==> src/rtl/weave_pkg.sv <==
// Shared state encoding and playback mode constants for the weave sequencer.
package weave_pkg;

    typedef enum logic {
        ST_IDLE = 1'b0,
        ST_RUN  = 1'b1
    } state_t;

    typedef logic [1:0] mode_t;

    localparam mode_t MODE_PLAIN    = 2'd0;
    localparam mode_t MODE_INVERT   = 2'd1;
    localparam mode_t MODE_ROTATE   = 2'd2;
    localparam mode_t MODE_PINGPONG = 2'd3;

endpackage

==> src/rtl/weave_rowmem.sv <==
// Pattern row store: DEPTH x CHANNELS registers, synchronous write, combinational read.
module weave_rowmem #(
    parameter int CHANNELS = 8,
    parameter int DEPTH    = 8,
    parameter int AW       = $clog2(DEPTH)
) (
    input  logic                clk,
    input  logic                we,
    input  logic [AW-1:0]       waddr,
    input  logic [CHANNELS-1:0] wdata,
    input  logic [AW-1:0]       raddr,
    output logic [CHANNELS-1:0] rdata
);

    logic [CHANNELS-1:0] mem [DEPTH];

    always_ff @(posedge clk) begin
        if (we) begin
            mem[waddr] <= wdata;
        end
    end

    assign rdata = mem[raddr];

endmodule

==> src/rtl/weave_seq.sv <==
// Weave pattern sequencer: stores rows, plays them back with per-pass transforms.
// Define WEAVE_SEQ_ROTATE_EN to build the mode-2 rotator; otherwise mode 2 acts as mode 0.
module weave_seq
    import weave_pkg::*;
#(
    parameter int CHANNELS = 8,
    parameter int DEPTH    = 8,
    parameter int DIV_W    = 4
) (
    input  logic                     clk,
    input  logic                     rst_n,
    input  logic                     load_valid,
    input  logic [CHANNELS-1:0]      load_data,
    output logic                     load_ready,
    input  logic                     clear,
    input  logic                     start,
    input  logic                     stop,
    input  logic [1:0]               mode,
    input  logic [DIV_W-1:0]         div,
    output logic [CHANNELS-1:0]      row_out,
    output logic                     row_strobe,
    output logic [$clog2(DEPTH)-1:0] row_idx,
    output logic [7:0]               pass_cnt,
    output logic                     busy
);

    localparam int IW = $clog2(DEPTH);
    localparam int CW = $clog2(DEPTH + 1);

    state_t              state, state_nxt;
    logic [CW-1:0]       count;
    logic [IW-1:0]       wr_ptr;
    mode_t               mode_l, mode_eff;
    logic [DIV_W-1:0]    div_l, div_cnt;
    logic                dir, ndir;
    logic [IW-1:0]       nidx, last_idx;
    logic [7:0]          npass;
    logic [CHANNELS-1:0] rd_data, xform;
    logic                idle, start_ok, wr_en, due;

    assign idle       = (state == ST_IDLE);
    assign busy       = (state == ST_RUN);
    assign load_ready = idle && (count < CW'(DEPTH));
    assign wr_en      = load_valid && load_ready && !clear;
    assign start_ok   = idle && start && !stop && !clear && (count != '0);
    assign due        = (div_cnt == div_l);
    assign last_idx   = IW'(count - CW'(1));

`ifdef WEAVE_SEQ_ROTATE_EN
    assign mode_eff = mode_l;
`else
    assign mode_eff = (mode_l == MODE_ROTATE) ? MODE_PLAIN : mode_l;
`endif

    weave_rowmem #(.CHANNELS(CHANNELS), .DEPTH(DEPTH), .AW(IW)) u_rowmem (
        .clk  (clk),
        .we   (wr_en),
        .waddr(wr_ptr),
        .wdata(load_data),
        .raddr(nidx),
        .rdata(rd_data)
    );

    always_ff @(posedge clk) begin
        if (!rst_n) state <= ST_IDLE;
        else        state <= state_nxt;
    end

    always_comb begin
        state_nxt = state;
        case (state)
            ST_IDLE: if (start_ok) state_nxt = ST_RUN;
            ST_RUN:  if (stop)     state_nxt = ST_IDLE;
            default: state_nxt = ST_IDLE;
        endcase
    end

    // Next row index/pass; in IDLE this addresses row 0 for the first strobe.
    always_comb begin
        nidx  = row_idx;
        npass = pass_cnt;
        ndir  = dir;
        if (idle) begin
            nidx  = '0;
            npass = '0;
            ndir  = 1'b0;
        end else if (mode_eff == MODE_PINGPONG) begin
            if (count == CW'(1)) begin
                nidx  = '0;
                npass = pass_cnt + 8'd1;
            end else if (!dir) begin
                nidx = row_idx + IW'(1);
                if (nidx == last_idx) begin
                    ndir  = 1'b1;
                    npass = pass_cnt + 8'd1;
                end
            end else begin
                nidx = row_idx - IW'(1);
                if (nidx == '0) begin
                    ndir  = 1'b0;
                    npass = pass_cnt + 8'd1;
                end
            end
        end else if (row_idx == last_idx) begin
            nidx  = '0;
            npass = pass_cnt + 8'd1;
        end else begin
            nidx = row_idx + IW'(1);
        end
    end

`ifdef WEAVE_SEQ_ROTATE_EN
    int unsigned         rot_sh;
    logic [CHANNELS-1:0] rot_row;
    assign rot_sh  = 32'(npass) % CHANNELS;
    assign rot_row = (rd_data << rot_sh) | (rd_data >> (CHANNELS - rot_sh));
`endif

    always_comb begin
        xform = rd_data;
        case (mode_eff)
            MODE_INVERT: xform = rd_data ^ {CHANNELS{npass[0]}};
`ifdef WEAVE_SEQ_ROTATE_EN
            MODE_ROTATE: xform = rot_row;
`endif
            default: xform = rd_data;
        endcase
    end

    always_ff @(posedge clk) begin
        if (!rst_n) begin
            count      <= '0;
            wr_ptr     <= '0;
            mode_l     <= MODE_PLAIN;
            div_l      <= '0;
            div_cnt    <= '0;
            dir        <= 1'b0;
            row_idx    <= '0;
            pass_cnt   <= '0;
            row_out    <= '0;
            row_strobe <= 1'b0;
        end else begin
            row_strobe <= 1'b0;
            if (idle) begin
                if (clear) begin
                    count  <= '0;
                    wr_ptr <= '0;
                end else if (wr_en) begin
                    count  <= count + CW'(1);
                    wr_ptr <= wr_ptr + IW'(1);
                end
                // Pass 0 leaves every transform as identity, so row 0 goes out raw.
                if (start_ok) begin
                    mode_l     <= mode;
                    div_l      <= div;
                    div_cnt    <= '0;
                    dir        <= 1'b0;
                    row_idx    <= '0;
                    pass_cnt   <= '0;
                    row_out    <= rd_data;
                    row_strobe <= 1'b1;
                end
            end else if (!stop) begin
                if (due) begin
                    div_cnt    <= '0;
                    row_idx    <= nidx;
                    pass_cnt   <= npass;
                    dir        <= ndir;
                    row_out    <= xform;
                    row_strobe <= 1'b1;
                end else begin
                    div_cnt <= div_cnt + DIV_W'(1);
                end
            end
        end
    end

endmodule

==> config.mk <==
export PLATFORM = ihp-sg13g2
export DESIGN_NAME = weave_seq
export DESIGN_NICKNAME = d
export VERILOG_FILES = /design/src/rtl/weave_pkg.sv /design/src/rtl/weave_rowmem.sv /design/src/rtl/weave_seq.sv
export SDC_FILE = /design/constraint.sdc
export NUM_CORES = 1
export LEC_CHECK = 0
export BUFFER_PORTS_ARGS = -buffer_cell sg13g2_buf_2
export CELL_PAD_IN_SITES_DETAIL_PLACEMENT = 0
export CELL_PAD_IN_SITES_GLOBAL_PLACEMENT = 1
export CORE_MARGIN = 35
export CORE_UTILIZATION = 50
export CTS_CLUSTER_SIZE = 8
export DETAILED_ROUTE_END_ITERATION = 7
export PLACE_DENSITY = 0.91
export RECOVER_POWER = 100
export SYNTH_ARGS = -nofsm -noshare
export SYNTH_HDL_FRONTEND = slang
export SYNTH_SLANG_ARGS = --single-unit
export TNS_END_PERCENT = 5
==> constraint.sdc <==
create_clock -name clk -period 4.3 [get_ports clk]
set_clock_uncertainty 0.2 [all_clocks]
set_input_delay 0.86 -clock clk [delete_from_list [all_inputs] [get_ports clk]]
set_output_delay 0.86 -clock clk [all_outputs]
set_load 0.1 [all_outputs]
Word-level counts from Yosys, hierarchy flattened
Memories as Yosys holds them, arrays and structs flattened.
Cells that the tools add are included.
W data, S select, Z words.
{"block": "op_classes", "mux": 51, "order_cmp": 1, "bitwise": 2, "eq_ne": 14, "addsub": 7, "n_reduce_logical": 19}
{"operator": "$mux W8", "n": 16}
{"operator": "$mux W3", "n": 11}
{"operator": "$mux W4", "n": 6}
{"operator": "$mux W1", "n": 16}
{"operator": "$ne A5 B3 Y1 const B", "n": 2}
{"operator": "$add A4 B1 Y4 const B", "n": 2}
{"operator": "$add A8 B1 Y8 const B", "n": 1}
{"operator": "$xor A8 B8 Y8", "n": 1}
{"operator": "$logic_and A1 B1 Y1", "n": 7}
{"operator": "$add A3 B1 Y3 const B", "n": 2}
{"operator": "$eq A3 B3 Y1", "n": 2}
{"operator": "$reduce_and A2 Y1", "n": 3}
{"operator": "$reduce_and A6 Y1", "n": 1}
{"operator": "$sub A3 B1 Y3 const B", "n": 2}
{"operator": "$reduce_and A5 Y1", "n": 1}
{"operator": "$eq A2 B2 Y1 const B", "n": 2}
{"operator": "$eq A4 B1 Y1 const B", "n": 1}
{"operator": "$eq A4 B4 Y1", "n": 1}
{"operator": "$lt A4 B4 Y1 const B", "n": 1}
{"operator": "$ne A2 B1 Y1 const B", "n": 2}
{"operator": "$ne A2 B2 Y1 const B", "n": 2}
{"operator": "$reduce_bool A2 Y1", "n": 2}
{"operator": "$reduce_bool A4 Y1", "n": 1}
{"operator": "$logic_not A3 Y1", "n": 1}
{"operator": "other kinds (7)", "n": 8}
{"block": "totals", "n_memories": 1, "regBits": 39, "ramBits": 64, "out_inout_bits": 22, "inputBits": 20, "wordCells": 107}
{"name": "u_rowmem.mem", "depth": 8, "width": 8, "read_ports": 1, "rd_ports_with_merged_regs": 0, "write_ports": 1, "line": "weave_rowmem.sv:15", "source": "logic [CHANNELS-1:0] mem [DEPTH];"}

Logic depth before layout (Yosys ltp)
Gate-level depths: netlist of the first run.
{"block": "depth", "word_depth": 12, "mapped_depth": 11, "depth_no_buf": 8}

By module
A second synthesis of the first run with hierarchy kept.
{"block": "unflattened", "cells_unflattened": 456, "hier_area_um2": 9716.0}
{"mod": "weave_rowmem", "area_per_inst_um2": 5370.6, "instances": 1, "seq_area_each_um2": 3135.3, "cells_each": 175}
{"mod": "weave_seq", "area_per_inst_um2": 4345.4, "instances": 1, "seq_area_each_um2": 1910.6, "cells_each": 281}

Worst setup path after synthesis of the first run
OpenSTA, ideal clock, no wires.
{"block": "synth_timing", "kind": "reg2reg", "start": "register state (netlist: busy)", "end": "memory u_rowmem.mem[0][0]", "synth_period_minus_slack_ns": 2.430, "arrival_time_ns": 2.108, "setup_ns": 0.122, "path_stages_with_launch": 8, "n_path_buf": 2, "required_ns": 3.978, "path_slack_ns": 1.870, "cell_sequence": "dfrbpq_1 -> nor2_1 -> and3_1 -> buf_1 -> nand2b_1 -> nor3_1 -> buf_1 -> mux2_1"}
{"block": "synth_between", "elab_chain_len": 6}
{"item": "start: declaration", "line": "weave_seq.sv:30", "source": "state_t state, state_nxt;"}
{"item": "start signal: assignment", "line": "weave_seq.sv:66", "source": "else state <= state_nxt;"}
{"item": "$not A1 Y1 (no source line)"}
{"item": "$logic_and A1 B1 Y1", "line": "weave_seq.sv:43", "source": "assign load_ready = idle && (count < CW'(DEPTH));"}
{"item": "net load_ready", "line": "weave_seq.sv:14", "source": "output logic load_ready,"}
{"item": "$logic_and A1 B1 Y1 (2 in series)", "line": "weave_seq.sv:44", "source": "assign wr_en = load_valid && load_ready && !clear;"}
{"item": "$mux W1", "line": "weave_rowmem.sv:18", "source": "if (we) begin"}
{"item": "$mux W1 (not written as such)", "line": "weave_rowmem.sv:19", "source": "mem[waddr] <= wdata;"}
{"item": "end: declaration", "line": "weave_rowmem.sv:15"}
The timed path passes the listed nets, and every way through them passes these cells.

Worst setup path in the final report of the first run
{"block": "layout_timing", "start": "input start", "end": "register pass_cnt[4]"}
{"block": "layout_between", "elab_chain_len": 6}
{"item": "start: declaration", "line": "weave_seq.sv:16", "source": "input logic start,"}
{"item": "$logic_and A1 B1 Y1 (4 in series)", "line": "weave_seq.sv:45", "source": "assign start_ok = idle && start && !stop && !clear && (count != '0);"}
{"item": "$reduce_bool A2 Y1 (no source line)"}
{"item": "$reduce_and A6 Y1 (no source line)"}
{"item": "end signal: assignment", "line": "weave_seq.sv:167", "source": "pass_cnt <= npass;"}
{"item": "end: declaration", "line": "weave_seq.sv:23", "source": "output logic [7:0] pass_cnt,"}
Every way passes these cells.
A chain may end at the register's enable or synchronous reset.

==> results of run 1 <==
==> flip-flops by register name, indices dropped and copies added, names as in the netlist <==
register and cells:
row_idx 3, div_l 4, pass_cnt 8, row_out 8, wr_ptr 3, div_cnt 4
u_rowmem.mem 64, count 4, busy 1, mode_l 2, dir 1, row_strobe 1
==> logic make-up after synthesis <==
family,count (synthesis),share of synthesized area [%]
compound gates,42,4.40
xor+xnor,28,4.31
buf+inv,49,5.32
flops,103,53.5
mux,97,22.0
other cells,1,0.0769
simple gates,113,10.4
==> cell usage in the layout (no fill, tap or decap) <==
master	Yosys	layout
a21o_1	4	4
a21o_2	1	1
a21oi_1	10	11
a221oi_1	1	1
a22oi_1	2	2
and2_1	16	16
and3_1	1	1
and4_1	2	2
buf_1	24	41
buf_2	5	17
buf_4	4	1
buf_8	1	16
dfrbpq_1	103	103
inv_1	12	21
mux2_1	81	81
mux4_1	16	16
nand2_1	23	23
nand2b_1	4	4
nand3_1	10	10
nand4_1	5	5
nor2_1	24	24
nor2b_1	14	14
nor3_1	7	7
nor4_1	4	4
o21ai_1	23	23
or2_2	1	1
or3_1	1	1
or4_1	1	1
tiehi	1	103
xnor2_1	19	19
xor2_1	9	9
==> final cells by class <==
cell class                      instances  area [sq um]
Fill cell                             936          7530
Clock buffer                           17           392
Tie cell                              103           748
Sequential cell                       103          5050
Inverter                               12          65.3
Multi-Input combinational cell        280          3880
Timing Repair Buffer                   58           452
Clock inverter                          9          49.0
==> how the worst min path moves through the flow <==
| stage | from | end | slack [ns] | cells past startpoint |
|---|---|---|---|---|
| 2_1_floorplan | u_rowmem.mem[2][0] | u_rowmem.mem[2][0] | 0.1 | 1 |
| 5_1_grt | row_out[1] | row_out[1] | 0.11 | 2 |
| 3_5_place_dp | row_out[7] | row_out[7] | 0.08 | 2 |
| 6_report | row_out[0] | row_out[0] | 0.08 | 2 |
| 3_3_place_gp | row_out[7] | row_out[7] | 0.07 | 2 |
| 4_1_cts | row_out[7] | row_out[7] | 0.09 | 2 |
==> metal layers <==
| layer | part of all wire, % | vias to the layer above | GRT usage (%) |
|---|---|---|---|
| Metal3 | 46 | 12 | 8.16 |
| Metal4 | 0.64 | 0 | 0 |
| Metal1 | - | 1787 | - |
| Metal5 | 0 | - | 0 |
| Metal2 | 53 | 1462 | 11.7 |
==> worst max-delay path, stage by stage <==
cell and delay [ns]:
buf_2 0.05, nand2b_1 0.05, nor4_1 0.59, a21oi_1 0.27
a21o_1 0.20, a21oi_1 0.26, nand4_1 0.20, xor2_1 0.13
nor2_1 0.05
==> power by group through the flow <==
stage	sequential [mW]	clock (mW)	combinational, mW
final	1.40	0.523	0.125
after floorplan	1.41	0	0.0999
after global placement	1.41	0	0.123
after CTS	1.40	0.536	0.126
after global routing	1.40	0.568	0.139
after detailed placement	1.41	0	0.125
==> Yosys cell counts <==
cell type,number
or3_1,1
a221oi_1,1
a21o_2,1
a22oi_1,2
mux2_1,81
buf_4,4
buf_8,1
inv_1,12
and2_1,16
buf_1,24
buf_2,5
nor2_1,24
a21oi_1,10
buf_16,3
o21ai_1,23
nand3_1,10
nand2b_1,4
or4_1,1
mux4_1,16
nand2_1,23
xor2_1,9
and3_1,1
or2_2,1
a21o_1,4
a21oi_2,1
nor3_1,7
tiehi,1
nor2b_1,14
nand4_1,5
nor4_1,4
and4_1,2
dfrbpq_1,103
xnor2_1,19
==> results by group, run 1 <==
Detailed routing
  • DR vias: 3261
  • Vias per inst: 5.60
  • Detail Route Metal4 WL: 97 microns
  • WL/cell: 26.0 microns
  • Final WL: 15.1 mm
  • DRT Pass-1 Iters: 4
  • # DRC: 0
  • DR iter-0 viols: about 150
  • Metal2 Routed Length: 8.07 mm
  • Routed wl Metal3: between 6 and 7 mm
  • Antenna Violating Nets Remaining: 0

Global routing
  • Total track usage: 4.88%
  • Vias in the first global route: 3541
  • Grt total ovfl: 0
  • Initial antenna violation count: 0
  • Largest net degree at the start of global routing: 17
  • Global-route wire length before repair: 23.8 mm

Timing
  • RSZ-0062 raised after global routing: false
  • Fmax: roughly 380 MHz
  • WHS: 0.0800 ns
  • Max-slew violation count: 0
  • Minimum clock period: 2.65 ns
  • Fin Setup TNS: 0 ns
  • PnR worst setup slack: 1.65 ns
  • Slew Limit Headroom: 59.4%
  • Period utilisation layout: between 60% and 70%
  • Worst-Margin Slew: 1.02 ns
  • Number of max-fanout violations in the final report: 1
  • Number of failing hold endpoints at the final stage: 0
  • Final setup viols: 0

Place
  • Port buffer count: 41
  • Pre-CTS WS: approximately 1.4 ns
  • DPL Wire Length: 11.5 mm
  • DP Area: 10200 sq um
  • Placed Instances: 556
  • Gpl congestion: ~0.5

Flow run
  • Max-cap violation count: 0

CTS
  • Clock latency on the worst-skew pair: 0.34 ns
  • Clk buf depth: 2
  • Post-CTS Setup Bufs: 0
  • Post-CTS Resized: 0
  • Hold_buf cts: 0
  • H-Tree Depth: 4
  • Clock sinks: 103
  • CTS root buf: buf_4
  • CTS tree: built
  • Clock buffer count from CTS: 17
  • Clk pin slew, worst setup/hold paths: 0.04 ns

Yosys
  • Synth Instances: 433
  • Cell Area, Synth: 9440 sq um
  • Ranking of synthesized cells by area: dfrbpq_1 53%, mux2_1 16%, mux4_1 6.5%
  • Flop and latch count out of synthesis: 103
  • Synth area leader: dfrbpq_1
  • Avg Inst Size Synth: around 22 sq um
  • Share of the synthesized area in the top cell type: 53.5%
  • Library cells used by synthesis: 33
  • Sequential fraction of the synthesis area: 53.5%
  • Yosys warnings: 1

Floorplan
  • Initial Util: roughly half
  • Core area: 18200 sq um
  • Die Area: 43000 sq um
  • Rows: 35
  • DIE WIDTH: 207 microns
  • I/O pins: 42
  • N_taps: 0
  • Die Y: 207 microns

Power
  • Clock power share: between 20% and 30%
  • P_sw: around 0.31 mW
  • Switching share of power: 15.4%
  • Gate power share: 6.1%
  • Power Density: about 190 nW/um^2
  • Worst-case vdd ir drop: 2.45 mV
  • Leak Pwr: 524 nW
  • Flop pwr share: 68.3%
  • Power Total: 2.05 mW
  • Cell Int Power: roughly 1.7 mW

Worst setup path
  • Critical Path RT: 4.31 ns
  • CP endpoint kind: register
  • Critical Path Source: start
  • Worst-path fanout max: 8
  • Reg2reg end: pass_cnt[4]
  • Crit path kind: in -> reg
  • R2R Path Start: count[0]
  • R2r setup slk: 1.84 ns
  • Crit path launch type: primary input
  • Critical path endpoint: pass_cnt[4]
  • Worst path arrival time: 2.67 ns
  • R2R depth: 9

Cells and area
  • Share of layout cells above drive strength 1: 6.19%
  • Design Area, Final: 10600 sq um
  • Area delta synth->final: 12.6%
  • Util after Layout: ~59%
  • Non-filler cells in the finished layout: 582
  • Diode count: 0
  • Nets: 595

Outcome
  • Failing checks: fanout limit
  • Status: complete, but fails checks

Hold path
  • Hold crit path type: reg -> reg
Note: power is estimated with default switching activity, not from simulation.
==> run 2, diff against run 1 <==
--- a/config.mk
+++ b/config.mk
@@ -5,14 +5,15 @@
 export SDC_FILE = /design/constraint.sdc
 export NUM_CORES = 1
 export LEC_CHECK = 0
+export ABC_AREA = 1
 export BUFFER_PORTS_ARGS = -buffer_cell sg13g2_buf_2
 export CELL_PAD_IN_SITES_DETAIL_PLACEMENT = 0
 export CELL_PAD_IN_SITES_GLOBAL_PLACEMENT = 1
 export CORE_MARGIN = 35
-export CORE_UTILIZATION = 50
+export CORE_UTILIZATION = 48
 export CTS_CLUSTER_SIZE = 8
 export DETAILED_ROUTE_END_ITERATION = 7
-export PLACE_DENSITY = 0.91
+export PLACE_DENSITY = 0.92
 export RECOVER_POWER = 100
 export SYNTH_ARGS = -nofsm -noshare
 export SYNTH_HDL_FRONTEND = slang
==> constraint.sdc (replaced) <==
create_clock -name clk -period 2.6 [get_ports clk]
set_clock_uncertainty 0.2 [all_clocks]
set_input_delay 0.52 -clock clk [delete_from_list [all_inputs] [get_ports clk]]
set_output_delay 0.52 -clock clk [all_outputs]
set_load 0.1 [all_outputs]
==> results by group, run 2 <==
Outcome
  • Status: complete, but fails checks
  • Failing checks: fanout limit

Yosys
  • Yosys warnings: 1
  • Most frequent cells after synthesis: 121 x nand2_1, 103 x dfrbpq_1, 99 x nand3_1
  • Flop and latch count out of synthesis: 103
  • Synth Instances: between 600 and 700
  • Ranking of synthesized cells by area: dfrbpq_1 51%, nand3_1 9.1%, nand2_1 8.9%
  • Library cells used by synthesis: 29
  • Sequential fraction of the synthesis area: 51.1%
  • Synth area leader: dfrbpq_1
  • Most numerous cell in the Yosys netlist: nand2_1
  • Cell Area, Synth: 9860 sq um
  • Share of the synthesized area in the top cell type: roughly half
  • Dominant synthesized flop cell: dfrbpq_1
  • Avg Inst Size Synth: between 15 and 20 sq um

Global routing
  • Grt total ovfl: 0
  • Total track usage: roughly 5.7%
  • GRT Metal2 Usage: approximately 14%
  • Largest net degree at the start of global routing: 17
  • GR peak layer: Metal2
  • Vias in the first global route: 4722
  • GR Layer Usage Metal4: less than 1%
  • Initial antenna violation count: 0
  • Metal3 Usage GRT: a little under a tenth
  • Global-route wire length before repair: 30.3 mm

Worst setup path
  • Crit-path cells: o21ai_1, nand3_1, nand2_2, nand2_2, nand2_2, nand2_1, nand2_1, buf_4, buf_1, nand2_2, nand3_1, nand3_1, nand2_1, nand2_1, nand2_2, a21oi_2
  • Buf/Inv on CP: 2
  • Worst path arrival time: ~2.2 ns
  • CP top delay family: simple AND/OR/NAND/NOR gates
  • CP max-delay cell: dfrbpq_1
  • Crit path launch type: register
  • CP endpoint kind: register
  • Crit-path max cell delay: around 0.26 ns
  • Worst-path fanout max: 8
  • Most used cell, CP: nand2_2
  • Critical Path RT: about 2.6 ns
  • Crit path kind: reg -> reg

Hold path
  • Hold crit path type: reg -> reg

Detailed routing
  • WL/cell: 23.1 microns
  • DR iter-0 viols: roughly 240
  • # DRC: 0
  • DRT Pass-1 Iters: 4
  • Final WL: 19.0 mm
  • Vias per inst: 5.64
  • Antenna Violating Nets Remaining: 0
  • DR vias: 4651

Place
  • Placed Instances: 798
  • Port buffer count: 41
  • Gpl congestion: 0.516
  • DPL Wire Length: 14.8 mm

Flow run
  • Max-cap violation count: 0

Timing
  • Number of max-fanout violations in the final report: 1
  • Fmax: 453 MHz
  • Max-slew violation count: 0
  • Period utilisation layout: 84.8%
  • Fin Setup TNS: 0 ns
  • Number of failing hold endpoints at the final stage: 0
  • Worst-Margin Slew: between 0.4 and 0.5 ns
  • Final setup viols: 0
  • RSZ-0062 raised after global routing: false
  • Minimum clock period: 2.21 ns
  • Slew Limit Headroom: 82.1%

CTS
  • Clock sinks: 103
  • Post-CTS Resized: 0
  • H-Tree Depth: 4
  • Clock latency on the worst-skew pair: ~0.30 ns
  • Hold_buf cts: 0
  • CTS root buf: buf_8
  • CTS tree: built
  • Post-CTS Setup Bufs: 0
  • Clk buf depth: 2
  • Clk pin slew, worst setup/hold paths: 0.03 ns
  • Clock buffer count from CTS: 17

Floorplan
  • Initial Util: 49.3%
  • Core area: ~20000 sq um
  • Die Area: 45500 sq um
  • Rows: 37
  • N_taps: 0
  • Die Y: 213 microns
  • I/O pins: 42
  • DIE WIDTH: approximately 210 microns

Cells and area
  • Area delta synth->final: 17.6%
  • Commonest non-fill, non-tap cell in the layout: nand2_1
  • Nets: 837
  • Share of layout cells above drive strength 1: 10.3%
  • Most frequent cells in the layout: 129 x nand2_1, 103 x dfrbpq_1, 103 x tiehi, 99 x nand3_1, 87 x o21ai_1
  • Diode count: 0
  • Non-filler cells in the finished layout: between 800 and 900
  • Max reg flops: 64
  • Largest regs: u_rowmem.mem: 64 flops, pass_cnt: 8 flops, row_out: 8 flops
  • Largest Register: u_rowmem.mem
  • # fillers: 1101

Power
  • Worst-case vdd ir drop: 9.36 mV
  • Power Total: 3.90 mW
  • Power Density: roughly 340 nW/um^2
  • Leak Pwr: 577 nW
[run 2: cell types whose count changed in the layout (fill, tap and decap cells not counted), sizes merged, moves of 25 or more]
cell   change
nand2    +139
inv       +40
nand3     +89
mux2      -81
buf       +25
o21ai     +64
[run 2: layer usage]
layer / share of wire (%) / vias up / wire [microns]
Metal1: - / 2461 / -
Metal2: 53 / 2094 / 10100
Metal3: 45 / 96 / 8590
Metal4: 2.1 / 0 / 392
Metal5: 0 / - / 0
[run 2: report_power, final]
part | internal [mW] | switching [mW]
Clock | 0.932 | 0.476
Sequential | 2.25 | 0.0357
Combinational | 0.0706 | 0.137
[run 2: cell families (layout without fill, tap and decap cells)]
family	Yosys count	after routing	share of synthesized area [%]
compound gates	120	120	11.5
simple gates	324	324	28.3
xor+xnor	13	13	1.91
flops	103	103	51.1
buf+inv	86	161	6.99
other cells	1	103	0.0736
[run 2: area by class of cell]
class	count	area, sq um	area share [%]
inverters	52	298	2.56
tie cells	103	748	6.44
clock inverters	9	49.0	0.422
clock buffers	17	749	6.46
repair buffers	83	644	5.55
flip-flops and latches	103	5050	43.5
multi-input cells	457	4070	35.1
[run 2: worst register-to-register path, delay by kind of cell (launching register included)]
kind / cells / stage delay (ns)
flip-flops: 1 / 0.26
buffers and inverters: 2 / 0.34
AND/OR/NAND/NOR: 12 / 1.03
AO/OA/AOI/OAI: 2 / 0.27
[run 2: through the flow]
| stage | utilization (%) | setup slack (ns) | hold slack, ns | instance area [sq um] |
|---|---|---|---|---|
| 3_5_place_dp | 54.5 | 0.518 | 0.0822 | 10900 |
| 6_report | 58.0 | 0.395 | 0.0916 | 11600 |
| 2_1_floorplan | - | 0.267 | 0.0655 | 10600 |
| 5_1_grt | 58.0 | 0.171 | 0.107 | 11600 |
| 3_3_place_gp | 54.5 | 0.535 | 0.0775 | 10900 |
| 4_1_cts | 58.5 | 0.540 | 0.0913 | 11700 |
[run 2: final timing paths]
kind                             end                from  slack, ns  depth (start not counted)
setup reg to reg          row_out[4]            count[0]       0.39                         16
hold reg to reg   u_rowmem.mem[6][7]  u_rowmem.mem[6][7]       0.09                          2
setup / recovery          row_out[4]            count[0]       0.39                         16
hold / removal    u_rowmem.mem[6][7]  u_rowmem.mem[6][7]       0.09                          2
==> run 3, diff against run 2 <==
--- a/config.mk
+++ b/config.mk
@@ -10,10 +10,10 @@
 export CELL_PAD_IN_SITES_DETAIL_PLACEMENT = 0
 export CELL_PAD_IN_SITES_GLOBAL_PLACEMENT = 1
 export CORE_MARGIN = 35
-export CORE_UTILIZATION = 48
+export CORE_UTILIZATION = 43
 export CTS_CLUSTER_SIZE = 8
 export DETAILED_ROUTE_END_ITERATION = 7
-export PLACE_DENSITY = 0.92
+export PLACE_DENSITY = 0.88
 export RECOVER_POWER = 100
 export SYNTH_ARGS = -nofsm -noshare
 export SYNTH_HDL_FRONTEND = slang
==> constraint.sdc (replaced) <==
create_clock -name clk -period 1.9 [get_ports clk]
set_clock_uncertainty 0.2 [all_clocks]
set_input_delay 0.38 -clock clk [delete_from_list [all_inputs] [get_ports clk]]
set_output_delay 0.38 -clock clk [all_outputs]
set_load 0.1 [all_outputs]
==> results by group, run 3 (same netlist as run 2, synthesis figures left out) <==
Cells and area
  • Largest Register: u_rowmem.mem
  • Share of layout cells above drive strength 1: 14.7%
  • Commonest non-fill, non-tap cell in the layout: nand2_1
  • Most frequent cells in the layout: 119 x nand2_1, 103 x tiehi, 99 x nand3_1, 97 x dfrbpq_1, 87 x o21ai_1
  • Util after Layout: 54.4%
  • Non-filler cells in the finished layout: 856
  • Design Area, Final: 12100 sq um
  • Nets: 863
  • Area delta synth->final: 22.8%
  • Max reg flops: 64
  • Diode count: 0
  • Largest regs: u_rowmem.mem: 64 flops, pass_cnt: 8 flops, row_out: 8 flops

CTS
  • Clk pin slew, worst setup/hold paths: 0.03 ns
  • Clock sinks: 103
  • Hold_buf cts: 0
  • Clock latency on the worst-skew pair: ~0.30 ns
  • H-Tree Depth: 4
  • Clk buf depth: 2
  • Clock buffer count from CTS: 17
  • CTS root buf: buf_8
  • CTS tree: built

Detailed routing
  • DR iter-0 viols: around 250
  • DR vias: 4743
  • WL/cell: 22.8 microns
  • # DRC: 0
  • Vias per inst: roughly 5.5
  • DRT Pass-1 Iters: 4
  • Final WL: ~20 mm
  • Antenna Violating Nets Remaining: 0

Worst setup path
  • Crit-path cells: o21ai_1, nand2_2, nand2_2, nand2_2, nand2_2, nand3_1, buf_1, a21oi_2, buf_2, nand3_1, nand3_1, nand2_1, nand2_2, nand2_2, a21oi_2
  • CP endpoint kind: register
  • CP max-delay cell: dfrbpq_2
  • Critical Path RT: 1.88 ns
  • Crit-path max cell delay: around 0.23 ns
  • Buf/Inv on CP: 2
  • Worst-path fanout max: 7
  • Worst path depth: 15
  • Most used cell, CP: nand2_2
  • Crit path launch type: register
  • Worst path arrival time: ~1.8 ns
  • Crit path kind: reg -> reg
  • CP top delay family: simple AND/OR/NAND/NOR gates
  • R2R depth: 15

Floorplan
  • N_taps: 0
  • Rows: 39
  • I/O pins: 42
  • Initial Util: 44.3%
  • Core area: 22300 sq um
  • Die Area: 49000 sq um
  • DIE WIDTH: 221 microns
  • Die Y: ~220 microns

Place
  • Placed Instances: ~810
  • Gpl congestion: 0.507
  • DP Area: 11200 sq um
  • DPL Wire Length: 15.4 mm
  • Port buffer count: 41
  • Pre-CTS WS: -0.0664 ns

Timing
  • RSZ-0062 raised after global routing: true
  • Number of failing hold endpoints at the final stage: 0
  • Worst-Margin Slew: about 0.44 ns
  • Final setup viols: 0
  • WHS: 0.0922 ns
  • Max-slew violation count: 0
  • Number of max-fanout violations in the final report: 1
  • PnR worst setup slack: 0.0779 ns
  • Fmax: 549 MHz
  • Slew Limit Headroom: 82.3%
  • Minimum clock period: 1.82 ns
  • Period utilisation layout: a little over nine tenths

Hold path
  • Hold Path Depth: 2
  • Hold crit path type: reg -> reg

Global routing
  • Largest net degree at the start of global routing: 17
  • Metal3 Usage GRT: under 10%
  • Vias in the first global route: 4732
  • Grt total ovfl: 0
  • GRT Metal2 Usage: a little over an eighth
  • GR Layer Usage Metal4: 0%
  • Initial antenna violation count: 0
  • Total track usage: 5.35%
  • Global-route wire length before repair: slightly above 30 mm
  • GR peak layer: Metal2

Outcome
  • Failing checks: fanout limit
  • Status: complete, but fails checks

Power
  • Leak Pwr: 699 nW
  • Power Density: between 400 and 500 nW/um^2
  • Worst-case vdd ir drop: 19.3 mV

Flow run
  • Max-cap violation count: 0
[run 3: worst min-delay path: stages, from the launching register on]
cell and delay [ns]:
dfrbpq_1 0.17, nand2_1 0.04, o21ai_1 0.04
[run 3: area by class of cell]
cell class,instances,area (sq um)
clock buffers,23,793
clock inverters,9,49.0
fillers,1251,10200
inverters,52,298
multi-input cells,457,4130
flip-flops and latches,103,5060
tie cells,103,748
repair buffers,109,1050
[run 3: timing repair]
item | CTS | global route
pin swaps | 0 | 25
setup buffers | 0 | 11
gates resized for setup | 3 | 17
endpoints found under the setup margin | 2 | 8
[run 3: worst paths after layout]
kind | start | to | slack, ns
worst min-delay path | u_rowmem.mem[6][4] | u_rowmem.mem[6][4] | 0.09
worst max register to register | count[0] | row_out[2] | 0.08
worst max-delay path | count[0] | row_out[2] | 0.08
worst min register to register | u_rowmem.mem[6][4] | u_rowmem.mem[6][4] | 0.09
[run 3: metal layers]
| layer | up-vias | wire length [microns] |
|---|---|---|
| Metal3 | 102 | 8420 |
| Metal1 | 2517 | - |
| Metal2 | 2120 | 10700 |
| Metal5 | - | 15 |
| Metal4 | 4 | 439 |
[run 3: stage by stage]
step | TNS (ns) | power (mW)
2_1_floorplan | 0 | 3.36
3_3_place_gp | -0.0571 | 3.44
3_5_place_dp | -0.131 | 3.45
4_1_cts | 0 | 5.42
5_1_grt | -0.248 | 5.54
6_report | 0 | 5.39
[run 3: report_power, final]
group          total (mW)  internal, mW  switching (mW)
combinational       0.294         0.102           0.192
sequential           3.13          3.08          0.0467
clock                1.96          1.31           0.653
